--- src/rtl/alu_pkg.sv ---
// Shared types for the sequential ALU: opcode encoding and control FSM states.
package alu_pkg;

  typedef enum logic [2:0] {
    OP_ADD = 3'd0,
    OP_SUB = 3'd1,
    OP_MUL = 3'd2,
    OP_XOR = 3'd3,
    OP_AND = 3'd4,
    OP_OR  = 3'd5,
    OP_SHL = 3'd6,
    OP_SHR = 3'd7
  } opcode_e;

  typedef enum logic [1:0] {
    IDLE = 2'd0,
    BUSY = 2'd1,
    DONE = 2'd2
  } state_e;

endpackage

--- src/rtl/alu_seq_if.sv ---
// Request/result bundle of the sequential ALU; master drives requests and
// consumes results, slave is the ALU itself.
interface alu_seq_if #(
  parameter int WIDTH = 8
) ();
  import alu_pkg::*;

  logic             in_valid;
  logic             in_ready;
  logic [WIDTH-1:0] a;
  logic [WIDTH-1:0] b;
  opcode_e          op;
  logic             out_valid;
  logic             out_ready;
  logic [WIDTH-1:0] y;
  logic [WIDTH-1:0] y_hi;
  logic             flag_c;
  logic             flag_z;

  modport master (
    output in_valid, a, b, op, out_ready,
    input  in_ready, out_valid, y, y_hi, flag_c, flag_z
  );

  modport slave (
    input  in_valid, a, b, op, out_ready,
    output in_ready, out_valid, y, y_hi, flag_c, flag_z
  );

endinterface

--- src/rtl/alu_mul_iter.sv ---
// Unsigned shift-add multiplier, one multiplier bit per cycle: bit 0 is folded in
// on the start edge, done pulses the cycle the full product sits in product.
module alu_mul_iter #(
  parameter int WIDTH = 8
) (
  input  logic               clk,
  input  logic               rst,
  input  logic               start,
  input  logic [WIDTH-1:0]   a,
  input  logic [WIDTH-1:0]   b,
  output logic               busy,
  output logic               done,
  output logic [2*WIDTH-1:0] product
);

  localparam int CW = $clog2(WIDTH + 1);

  logic               busy_q,   busy_d;
  logic               done_q,   done_d;
  logic [CW-1:0]      cnt_q,    cnt_d;
  logic [2*WIDTH-1:0] mcand_q,  mcand_d;
  logic [2*WIDTH-1:0] acc_q,    acc_d;
  logic [WIDTH-1:0]   mplier_q, mplier_d;

  always_comb begin
    busy_d   = busy_q;
    done_d   = 1'b0;
    cnt_d    = cnt_q;
    mcand_d  = mcand_q;
    acc_d    = acc_q;
    mplier_d = mplier_q;
    if (start) begin
      // Consuming b[0] on the load edge leaves WIDTH-1 busy steps, so the
      // product is final one cycle earlier and the top can register it.
      acc_d    = b[0] ? {{WIDTH{1'b0}}, a} : '0;
      mcand_d  = {{WIDTH{1'b0}}, a} << 1;
      mplier_d = b >> 1;
      cnt_d    = CW'(1);
      busy_d   = 1'b1;
    end else if (busy_q) begin
      if (mplier_q[0]) begin
        acc_d = acc_q + mcand_q;
      end
      mcand_d  = mcand_q << 1;
      mplier_d = mplier_q >> 1;
      cnt_d    = cnt_q + CW'(1);
      if (cnt_q == CW'(WIDTH - 1)) begin
        busy_d = 1'b0;
        done_d = 1'b1;
      end
    end
  end

  always_ff @(posedge clk) begin
    if (rst) begin
      busy_q   <= 1'b0;
      done_q   <= 1'b0;
      cnt_q    <= '0;
      mcand_q  <= '0;
      acc_q    <= '0;
      mplier_q <= '0;
    end else begin
      busy_q   <= busy_d;
      done_q   <= done_d;
      cnt_q    <= cnt_d;
      mcand_q  <= mcand_d;
      acc_q    <= acc_d;
      mplier_q <= mplier_d;
    end
  end

  assign busy    = busy_q;
  assign done    = done_q;
  assign product = acc_q;

endmodule

--- src/rtl/alu_seq.sv ---
// Sequential ALU: single-cycle ops give out_valid 1 cycle after accept, MUL after WIDTH+1;
// result holds until out_ready, and a new request is taken in the same cycle it drains.
module alu_seq
  import alu_pkg::*;
#(
  parameter int WIDTH = 8
) (
  input  logic     clk,
  input  logic     rst,
  alu_seq_if.slave bus
);

  localparam int SHW = $clog2(WIDTH);

  state_e             state_q, state_d;
  logic [WIDTH-1:0]   y_q,     y_d;
  logic [WIDTH-1:0]   y_hi_q,  y_hi_d;
  logic               c_q,     c_d;
  logic               z_q,     z_d;

  logic               in_ready;
  logic               accept;
  logic               mul_start;
  logic               mul_busy;
  logic               mul_done;
  logic [2*WIDTH-1:0] mul_product;

  logic [WIDTH:0]     sum;
  logic [WIDTH:0]     diff;
  logic [SHW-1:0]     shamt;
  logic [WIDTH-1:0]   alu_y;
  logic               alu_c;

  alu_mul_iter #(
    .WIDTH(WIDTH)
  ) u_mul (
    .clk    (clk),
    .rst    (rst),
    .start  (mul_start),
    .a      (bus.a),
    .b      (bus.b),
    .busy   (mul_busy),
    .done   (mul_done),
    .product(mul_product)
  );

  always_comb begin
    sum   = {1'b0, bus.a} + {1'b0, bus.b};
    diff  = {1'b0, bus.a} - {1'b0, bus.b};
    shamt = bus.b[SHW-1:0];
    alu_y = '0;
    alu_c = 1'b0;
    case (bus.op)
      OP_ADD: begin
        alu_y = sum[WIDTH-1:0];
        alu_c = sum[WIDTH];
      end
      OP_SUB: begin
        // Bit WIDTH of the widened difference is the borrow.
        alu_y = diff[WIDTH-1:0];
        alu_c = diff[WIDTH];
      end
      OP_MUL: alu_y = '0;
      OP_XOR: alu_y = bus.a ^ bus.b;
      OP_AND: alu_y = bus.a & bus.b;
      OP_OR:  alu_y = bus.a | bus.b;
      OP_SHL: alu_y = bus.a << shamt;
      OP_SHR: alu_y = bus.a >> shamt;
    endcase
  end

  always_comb begin
    in_ready = 1'b0;
    case (state_q)
      IDLE:    in_ready = !mul_busy;
      BUSY:    in_ready = 1'b0;
      DONE:    in_ready = bus.out_ready;
      default: in_ready = 1'b0;
    endcase
  end

  assign accept = bus.in_valid && in_ready;

  always_comb begin
    state_d   = state_q;
    y_d       = y_q;
    y_hi_d    = y_hi_q;
    c_d       = c_q;
    z_d       = z_q;
    mul_start = 1'b0;
    if (accept) begin
      if (bus.op == OP_MUL) begin
        mul_start = 1'b1;
        state_d   = BUSY;
      end else begin
        state_d = DONE;
        y_d     = alu_y;
        y_hi_d  = '0;
        c_d     = alu_c;
        z_d     = (alu_y == '0);
      end
    end else begin
      case (state_q)
        BUSY: begin
          if (mul_done) begin
            state_d = DONE;
            y_d     = mul_product[WIDTH-1:0];
            y_hi_d  = mul_product[2*WIDTH-1:WIDTH];
            c_d     = 1'b0;
            z_d     = (mul_product == '0);
          end
        end
        DONE: begin
          if (bus.out_ready) begin
            state_d = IDLE;
          end
        end
        default: ;
      endcase
    end
  end

  always_ff @(posedge clk) begin
    if (rst) begin
      state_q <= IDLE;
      y_q     <= '0;
      y_hi_q  <= '0;
      c_q     <= 1'b0;
      z_q     <= 1'b0;
    end else begin
      state_q <= state_d;
      y_q     <= y_d;
      y_hi_q  <= y_hi_d;
      c_q     <= c_d;
      z_q     <= z_d;
    end
  end

  assign bus.in_ready  = in_ready;
  assign bus.out_valid = (state_q == DONE);
  assign bus.y         = y_q;
  assign bus.y_hi      = y_hi_q;
  assign bus.flag_c    = c_q;
  assign bus.flag_z    = z_q;

endmodule

--- src/flat_wrapper.sv ---
// flat-port wrapper written by rule: the top's interface ports become plain ports
module alu_seq_flat import alu_pkg::*;
#(
  parameter int WIDTH = 8
)
  (clk, rst, bus_in_valid, bus_a, bus_b, bus_op, bus_out_ready, bus_in_ready, bus_out_valid, bus_y, bus_y_hi, bus_flag_c, bus_flag_z);
  alu_seq_if #(.WIDTH(WIDTH)) bus_i ();
  input  logic clk;
  input  logic rst;
  input wire logic [$bits(bus_i.in_valid)-1:0] bus_in_valid;
  input wire logic [$bits(bus_i.a)-1:0] bus_a;
  input wire logic [$bits(bus_i.b)-1:0] bus_b;
  input wire logic [$bits(bus_i.op)-1:0] bus_op;
  input wire logic [$bits(bus_i.out_ready)-1:0] bus_out_ready;
  output wire logic [$bits(bus_i.in_ready)-1:0] bus_in_ready;
  output wire logic [$bits(bus_i.out_valid)-1:0] bus_out_valid;
  output wire logic [$bits(bus_i.y)-1:0] bus_y;
  output wire logic [$bits(bus_i.y_hi)-1:0] bus_y_hi;
  output wire logic [$bits(bus_i.flag_c)-1:0] bus_flag_c;
  output wire logic [$bits(bus_i.flag_z)-1:0] bus_flag_z;
  assign bus_i.in_valid = bus_in_valid;
  assign bus_i.a = bus_a;
  assign bus_i.b = bus_b;
  assign bus_i.op = bus_op;
  assign bus_i.out_ready = bus_out_ready;
  assign bus_in_ready = bus_i.in_ready;
  assign bus_out_valid = bus_i.out_valid;
  assign bus_y = bus_i.y;
  assign bus_y_hi = bus_i.y_hi;
  assign bus_flag_c = bus_i.flag_c;
  assign bus_flag_z = bus_i.flag_z;
  alu_seq #(.WIDTH(WIDTH)) u_core (.clk(clk), .rst(rst), .bus(bus_i));
endmodule
--- config.mk ---
export PLATFORM = ihp-sg13g2
export DESIGN_NAME = alu_seq_flat
export DESIGN_NICKNAME = d
export VERILOG_FILES = /design/src/rtl/alu_pkg.sv /design/src/rtl/alu_seq_if.sv /design/src/rtl/alu_mul_iter.sv /design/src/rtl/alu_seq.sv /design/src/flat_wrapper.sv
export SDC_FILE = /design/constraint.sdc
export NUM_CORES = 1
export LEC_CHECK = 0
export ABC_AREA = 1
export BUFFER_PORTS_ARGS = -buffer_cell sg13g2_buf_2
export CORE_ASPECT_RATIO = 2
export CORE_MARGIN = 22
export CORE_UTILIZATION = 45
export DETAILED_ROUTE_END_ITERATION = 8
export PLACE_DENSITY = 0.69
export SYNTH_ARGS = -nofsm -noshare
export SYNTH_HDL_FRONTEND = slang
export SYNTH_SLANG_ARGS = --single-unit
--- constraint.sdc ---
create_clock -name clk -period 1.9 [get_ports clk]
set_input_delay 0.285 -clock clk [delete_from_list [all_inputs] [get_ports clk]]
set_output_delay 0.285 -clock clk [all_outputs]
set_load 0.01 [all_outputs]
## Yosys cells after proc, flatten, opt, wreduce, memory -nomap -nowiden

Index checks and enable logic that the tools add are counted.

- Input port bits: 23
- Logic and storage cells: 92
- Register bits after elaboration: 64
- Output and inout port bits: 20

- Muxes and demuxes: 40
- $add $sub $neg: 4
- Bitwise gates (word level): 4
- Eq/ne operators: 13
- Reduce and logical (&&, ||, !) cells: 16
- Shift operators: 2

Operators by type and width:

| operator | count |
|---|---|
| 2-to-1 mux 8 bit | 9 |
| one-hot mux 8 bit (8 select lines) | 1 |
| 2-to-1 mux 16 bit | 3 |
| 2-to-1 mux 9 bit | 2 |
| adder 16 bit | 1 |
| zero test 16 bit | 1 |
| 2-to-1 mux 1 bit | 16 |
| 2-to-1 mux 7 bit | 2 |
| equality test 3 bit (second input constant) | 4 |
| adder 8 x 8 -> 9 bit | 1 |
| subtractor 8 x 8 -> 9 bit | 1 |
| AND 8 bit | 1 |
| zero test 8 bit | 1 |
| 2-to-1 mux 2 bit | 4 |
| OR 8 bit | 1 |
| nonzero test 2 bit | 4 |
| left shift 8 x 3 -> 8 bit | 1 |
| right shift 8 x 3 -> 8 bit | 1 |
| XOR 8 bit | 1 |
| equality test 3 x 2 -> 1 bit (second input constant) | 2 |
| != test 3 x 2 -> 1 bit (second input constant) | 2 |
| AND reduction 3 bit | 2 |
| adder 4 x 1 -> 4 bit (second input constant) | 1 |
| equality test 4 x 3 -> 1 bit (second input constant) | 1 |
| 15 further kinds | 16 |

## Depth between registers and ports, before layout

- Depth in word-level cells: 6
- Depth in mapped cells: 22
- Depth with buffers taken out: 22

## By module

From an unflattened synthesis, not the netlist that was laid out.

- Cells, all modules: 676
- Area, all modules: 8474.3 um^2

By module, submodules not included:

| module | cells each | instances | sequential area each (um^2) | area each (um^2) |
|---|---|---|---|---|
| alu_mul_iter | 302 | 1 | 2155.5 | 4439.3 |
| alu_seq | 374 | 1 | 979.8 | 4034.9 |

## Worst setup path after synthesis

No wires, ideal clock.

- Path kind: input to register
- Start point: input port bus_b[2]
- End point: register u_core.z_q, in the netlist u_core.bus.flag_z
- Data required time: 1.776 ns
- Path slack: 0.306 ns
- Library setup time: 0.124 ns
- Cell stages on the path: 18
- Arrival time: 1.471 ns
- Cells stage by stage: buf_8 > inv_4 > nor2_1 > nor2_1 > inv_2 > nand2_2 > a21o_1 > o21ai_1 > nand2_2 > nand2_2 > nand2_2 > nand2_2 > nand2_2 > nor2b_1 > nand3b_1 > nor3_2 > nand3_1 > a21oi_1

- Longest elaborated chain between the ends: 5
- Elaborated cells between the ends (all ways): 11
- Those cells by class: add/sub (2); shift (2); mux (3); bitwise (3); reduce/logical (1)

Ends and longest elaborated chain:

| element | line | RTL |
|---|---|---|
| start, declared | flat_wrapper.sv:12 | `input wire logic [$bits(bus_i.b)-1:0] bus_b;` |
| subtractor 8 x 8 -> 9 bit, or another cell as far along | alu_seq.sv:49 | `diff = {1'b0, bus.a} - {1'b0, bus.b};` |
| one-hot mux 8 bit (8 select lines) (*) | alu_seq.sv:53 | `case (bus.op)` |
| zero test 8 bit (*) | alu_seq.sv:100 | `z_d = (alu_y == '0);` |
| 2-to-1 mux 1 bit (*) | alu_seq.sv:92 | `if (bus.op == OP_MUL) begin` |
| 2-to-1 mux 1 bit (*) | alu_seq.sv:91 | `if (accept) begin` |
| end signal, assigned | alu_seq.sv:135 | `z_q <= z_d;` |
| end, declared | alu_seq.sv:19 | `logic z_q, z_d;` |

Mark *: on every way between the ends. The rest lies on a longest branch, timed or not. The select of a mux whose other input is x is not followed.
A chain may end at the register's enable or synchronous reset.

## Worst setup path in the final report

- Start point: register u_core.u_mul.mcand_q[1]
- End point: register u_core.u_mul.acc_q[15], in the netlist u_core.u_mul.product[15]

- Longest elaborated chain between the ends: 4

Ends and longest elaborated chain:

| element | line | RTL |
|---|---|---|
| start, declared | alu_mul_iter.sv:21 | `logic [2*WIDTH-1:0] mcand_q, mcand_d;` |
| start signal, assigned | alu_mul_iter.sv:66 | `mcand_q <= mcand_d;` |
| adder 16 bit | alu_mul_iter.sv:42 | `acc_d = acc_q + mcand_q;` |
| 2-to-1 mux 16 bit | alu_mul_iter.sv:41 | `if (mplier_q[0]) begin` |
| 2-to-1 mux 16 bit | alu_mul_iter.sv:40 | `end else if (busy_q) begin` |
| 2-to-1 mux 16 bit | alu_mul_iter.sv:32 | `if (start) begin` |
| end signal, assigned | alu_mul_iter.sv:60 | `acc_q <= '0;` |
| end signal, assigned | alu_mul_iter.sv:67 | `acc_q <= acc_d;` |
| end, declared | alu_mul_iter.sv:22 | `logic [2*WIDTH-1:0] acc_q, acc_d;` |

No other way between the ends. The select of a mux whose other input is x is not followed.

==> out/metrics.yaml <==
sta:
  rsz0062_at_grt: "no"
  finalWorstSetupSlack_ns: 0.176
  tightest_slew_ns: 0.560
  max_freq_mhz: 580
  setup_violations: 0
  skew_ns: 0.00475
  slew_violations: 0
  period_share: 0.907
  slew_headroom: 0.777
  period_minus_slack_ns: 1.72
  finalSetupTns_ns: 0
  drv_fanout: 1
  hold_viol: 0
  hold_ws_ns: 0.157
drt:
  drtAntennaViolNets: 0
  vias: 5186
  drtPass1Iterations: 4
  post_drt_via_cell_ratio: 6.17
  wl_metal3_um: 6890
  wl_metal4_um: 2360
  wire_per_inst_um: 24.8
  drc: 0
  drt_wl_total_um: 20800
  drt_iter0_drc: 447
  wl_metal2_um: 11600
setup_path:
  r2r-end: "u_core.u_mul.product[15]"
  reg2regPathDepth: 22
  crit_end: "u_core.u_mul.product[15]"
  setup.worst_path.end_class: "flip-flop"
  cp-startpoint: "u_core.u_mul.mcand_q[1]"
  start_kind: "flip-flop"
  r2r_start: "u_core.u_mul.mcand_q[1]"
  crit_type: "reg -> reg"
  reg2reg_slack_ns: 0.18
  cp.required_ns: 2.06
  arrival_ns: 1.89
  cp_max_fo: 3
clock_network:
  h-tree-depth: 4
  cts_hold_buf: 0
  root_buffer: "buf_8"
  cts_sinks: 64
  clk_path_buf_depth: 2
  path_clk_slew_ns: 0.03
  clkLatencyLatePin_ns: 0.30
  cts_tree: "done"
  cts_inserted_buffers: 17
global_route:
  grt_pass1_wl_um: 32000
  grt_overflow_total: 0
  grt_pass1_vias: 4829
  grt_util_all_layers: 0.0863
  antenna_found_initial: 0
  grt_max_degree: 17
floorplan:
  fp.dieH_um: 239
  io_pins: 43
  initial_core_util: 0.458
  die_w_um: 142
  taps: 0
  core_um2: 18800
  die-area_um2: 33900
  rows: 51
finish:
  final_cell_area_um2: 10300
  drive_above_1_share: 0.132
  syn2layout_area_growth_pct: 20.0
  fillers: 1115
  diodes: 0
  nets: 866
yosys:
  synth_top_area_frac: 0.365
  yosysUniqueCellTypes: 34
  synth_area_leaders: "dfrbpq_1, nand2_1, a21oi_1"
  yosysSeqAreaShare: 0.365
  syn_area_per_cell_um2: 12.4
  synth_common_cells: "nand2_1, a21oi_1, inv_1"
  ys_ff_latch: 64
  syn_area_um2: 8600
  yosysMostFrequentCell: "nand2_1"
  synth_cells: 693
  yosysTopAreaCell: "dfrbpq_1"
  yosys_warnings: 1
  synth_flop_cell: "dfrbpq_1"
power_and_ir_drop:
  power_density_nw_per_um2: 394
  peakVddDrop_mv: 7.26
  cellLeakagePower_nw: 576
  power_w: 0.00406
run:
  maxCapViolCount: 0
place:
  hpwlAfterDp_um: 17400
  place_congestion: 0.516
  pre_cts_slack_ns: 0.0213
  placed_area_um2: 9540
  port_buffers: 42
status:
  status: "finished with violations"
  violations: "fanout limit"
min_path:
  min-delay-path-class: "in -> reg"
critical path: stages (launching register included):
cell and delay, ns:
dfrbpq_2 0.19, nand2_2 0.07, o21ai_1 0.17, nand2_1 0.11
nand2_2 0.05, nand2_2 0.05, nand2_2 0.04, nand2_2 0.06
nand2_2 0.05, nand2_2 0.06, nand2_1 0.07, nand2_2 0.06
nand2_2 0.04, nand3_1 0.09, nand2_2 0.06, nand2_2 0.06
nand2_2 0.04, nand2_2 0.05, nand2_1 0.05, nand2_1 0.05
nand2_1 0.04, nand3_1 0.07, a21oi_1 0.07
stage by stage:
| step | instances | utilization |
|---|---|---|
| 2_1_floorplan | 756 | - |
| 3_3_place_gp | 821 | 0.508 |
| 3_5_place_dp | 821 | 0.508 |
| 4_1_cts | 838 | 0.548 |
| 5_1_grt | 841 | 0.549 |
| 6_report | 841 | 0.549 |
report_power, final:
| group | total [W] | switching [W] | internal, W |
|---|---|---|---|
| Combinational | 0.000416 | 0.000275 | 0.000140 |
| Clock | 0.00173 | 0.000475 | 0.00126 |
| Sequential | 0.00191 | 0.0000219 | 0.00189 |
worst min path at each step:
| stage | end | start | cells after the start | slack [ns] |
|---|---|---|---|---|
| after floorplan | u_core.u_mul.cnt_q[1] | u_core.u_mul.cnt_q[1] | 2 | 0.27 |
| after global placement | u_core.bus.y_hi[2] | u_core.bus.y_hi[2] | 2 | 0.28 |
| after detailed placement | u_core.bus.y_hi[6] | u_core.bus.y_hi[6] | 2 | 0.28 |
| after CTS | u_core.u_mul.mcand_q[1] | rst | 2 | 0.14 |
| after global routing | u_core.u_mul.mcand_q[1] | rst | 2 | 0.14 |
| final | u_core.u_mul.mcand_q[1] | rst | 2 | 0.16 |
registers in the layout, indices dropped and copies added, names as in the netlist:
signal,flops
u_core.u_mul.product,16
u_core.u_mul.mcand_q,15
u_core.bus.y,8
u_core.u_mul.mplier_q,7
u_core.u_mul.done,1
u_core.u_mul.busy,1
u_core.bus.flag_c,1
u_core.bus.flag_z,1
u_core.u_mul.cnt_q,4
u_core.bus.y_hi,8
u_core.state_q,2
per-layer routing:
| metal | up-vias | global-route usage |
|---|---|---|
| Metal1 | 2590 | - |
| Metal2 | 2334 | 0.242 |
| Metal3 | 260 | 0.102 |
| Metal4 | 2 | 0.0197 |
| Metal5 | - | 0 |
repair_timing:
action,CTS,global route
resized for setup,0,4
endpoints found under the setup margin,0,2
setup buffers,0,3
cell families after synthesis:
| group | share of synthesized area |
|---|---|
| XOR/XNOR | 0.0287 |
| multiplexers | 0.00211 |
| flip-flops | 0.365 |
| buffers and inverters | 0.0893 |
| AND/OR/NAND/NOR | 0.313 |
| AO/OA/AOI/OAI | 0.201 |
| other | 0.000844 |
area by class of cell:
class | instances | area [µm²] | share of cell area
clock buffers | 17 | 749 | 0.0726
inverters | 79 | 448 | 0.0434
multi-input cells | 515 | 4690 | 0.455
flip-flops and latches | 64 | 3140 | 0.304
tie cells | 64 | 464 | 0.0450
repair buffers | 102 | 824 | 0.0798
layout by cell type (no fill, tap or decap):
cell and n:
a21o_1 8, a21oi_1 81, a21oi_2 3, a221oi_1 6, a22oi_1 14, and2_1 7, and4_1 1, buf_1 56
buf_16 16, buf_2 46, buf_8 1, dfrbpq_1 61, dfrbpq_2 3, inv_1 73, inv_2 4, inv_4 2
mux2_1 1, nand2_1 114, nand2_2 27, nand2b_1 12, nand2b_2 3, nand3_1 38, nand3b_1 3, nand4_1 7
nor2_1 59, nor2_2 4, nor2b_1 9, nor2b_2 1, nor3_1 22, nor3_2 1, nor4_1 8, o21ai_1 67
or2_1 2, tiehi 64, xnor2_1 12, xor2_1 5
Note: power is estimated with default switching activity, not from simulation.
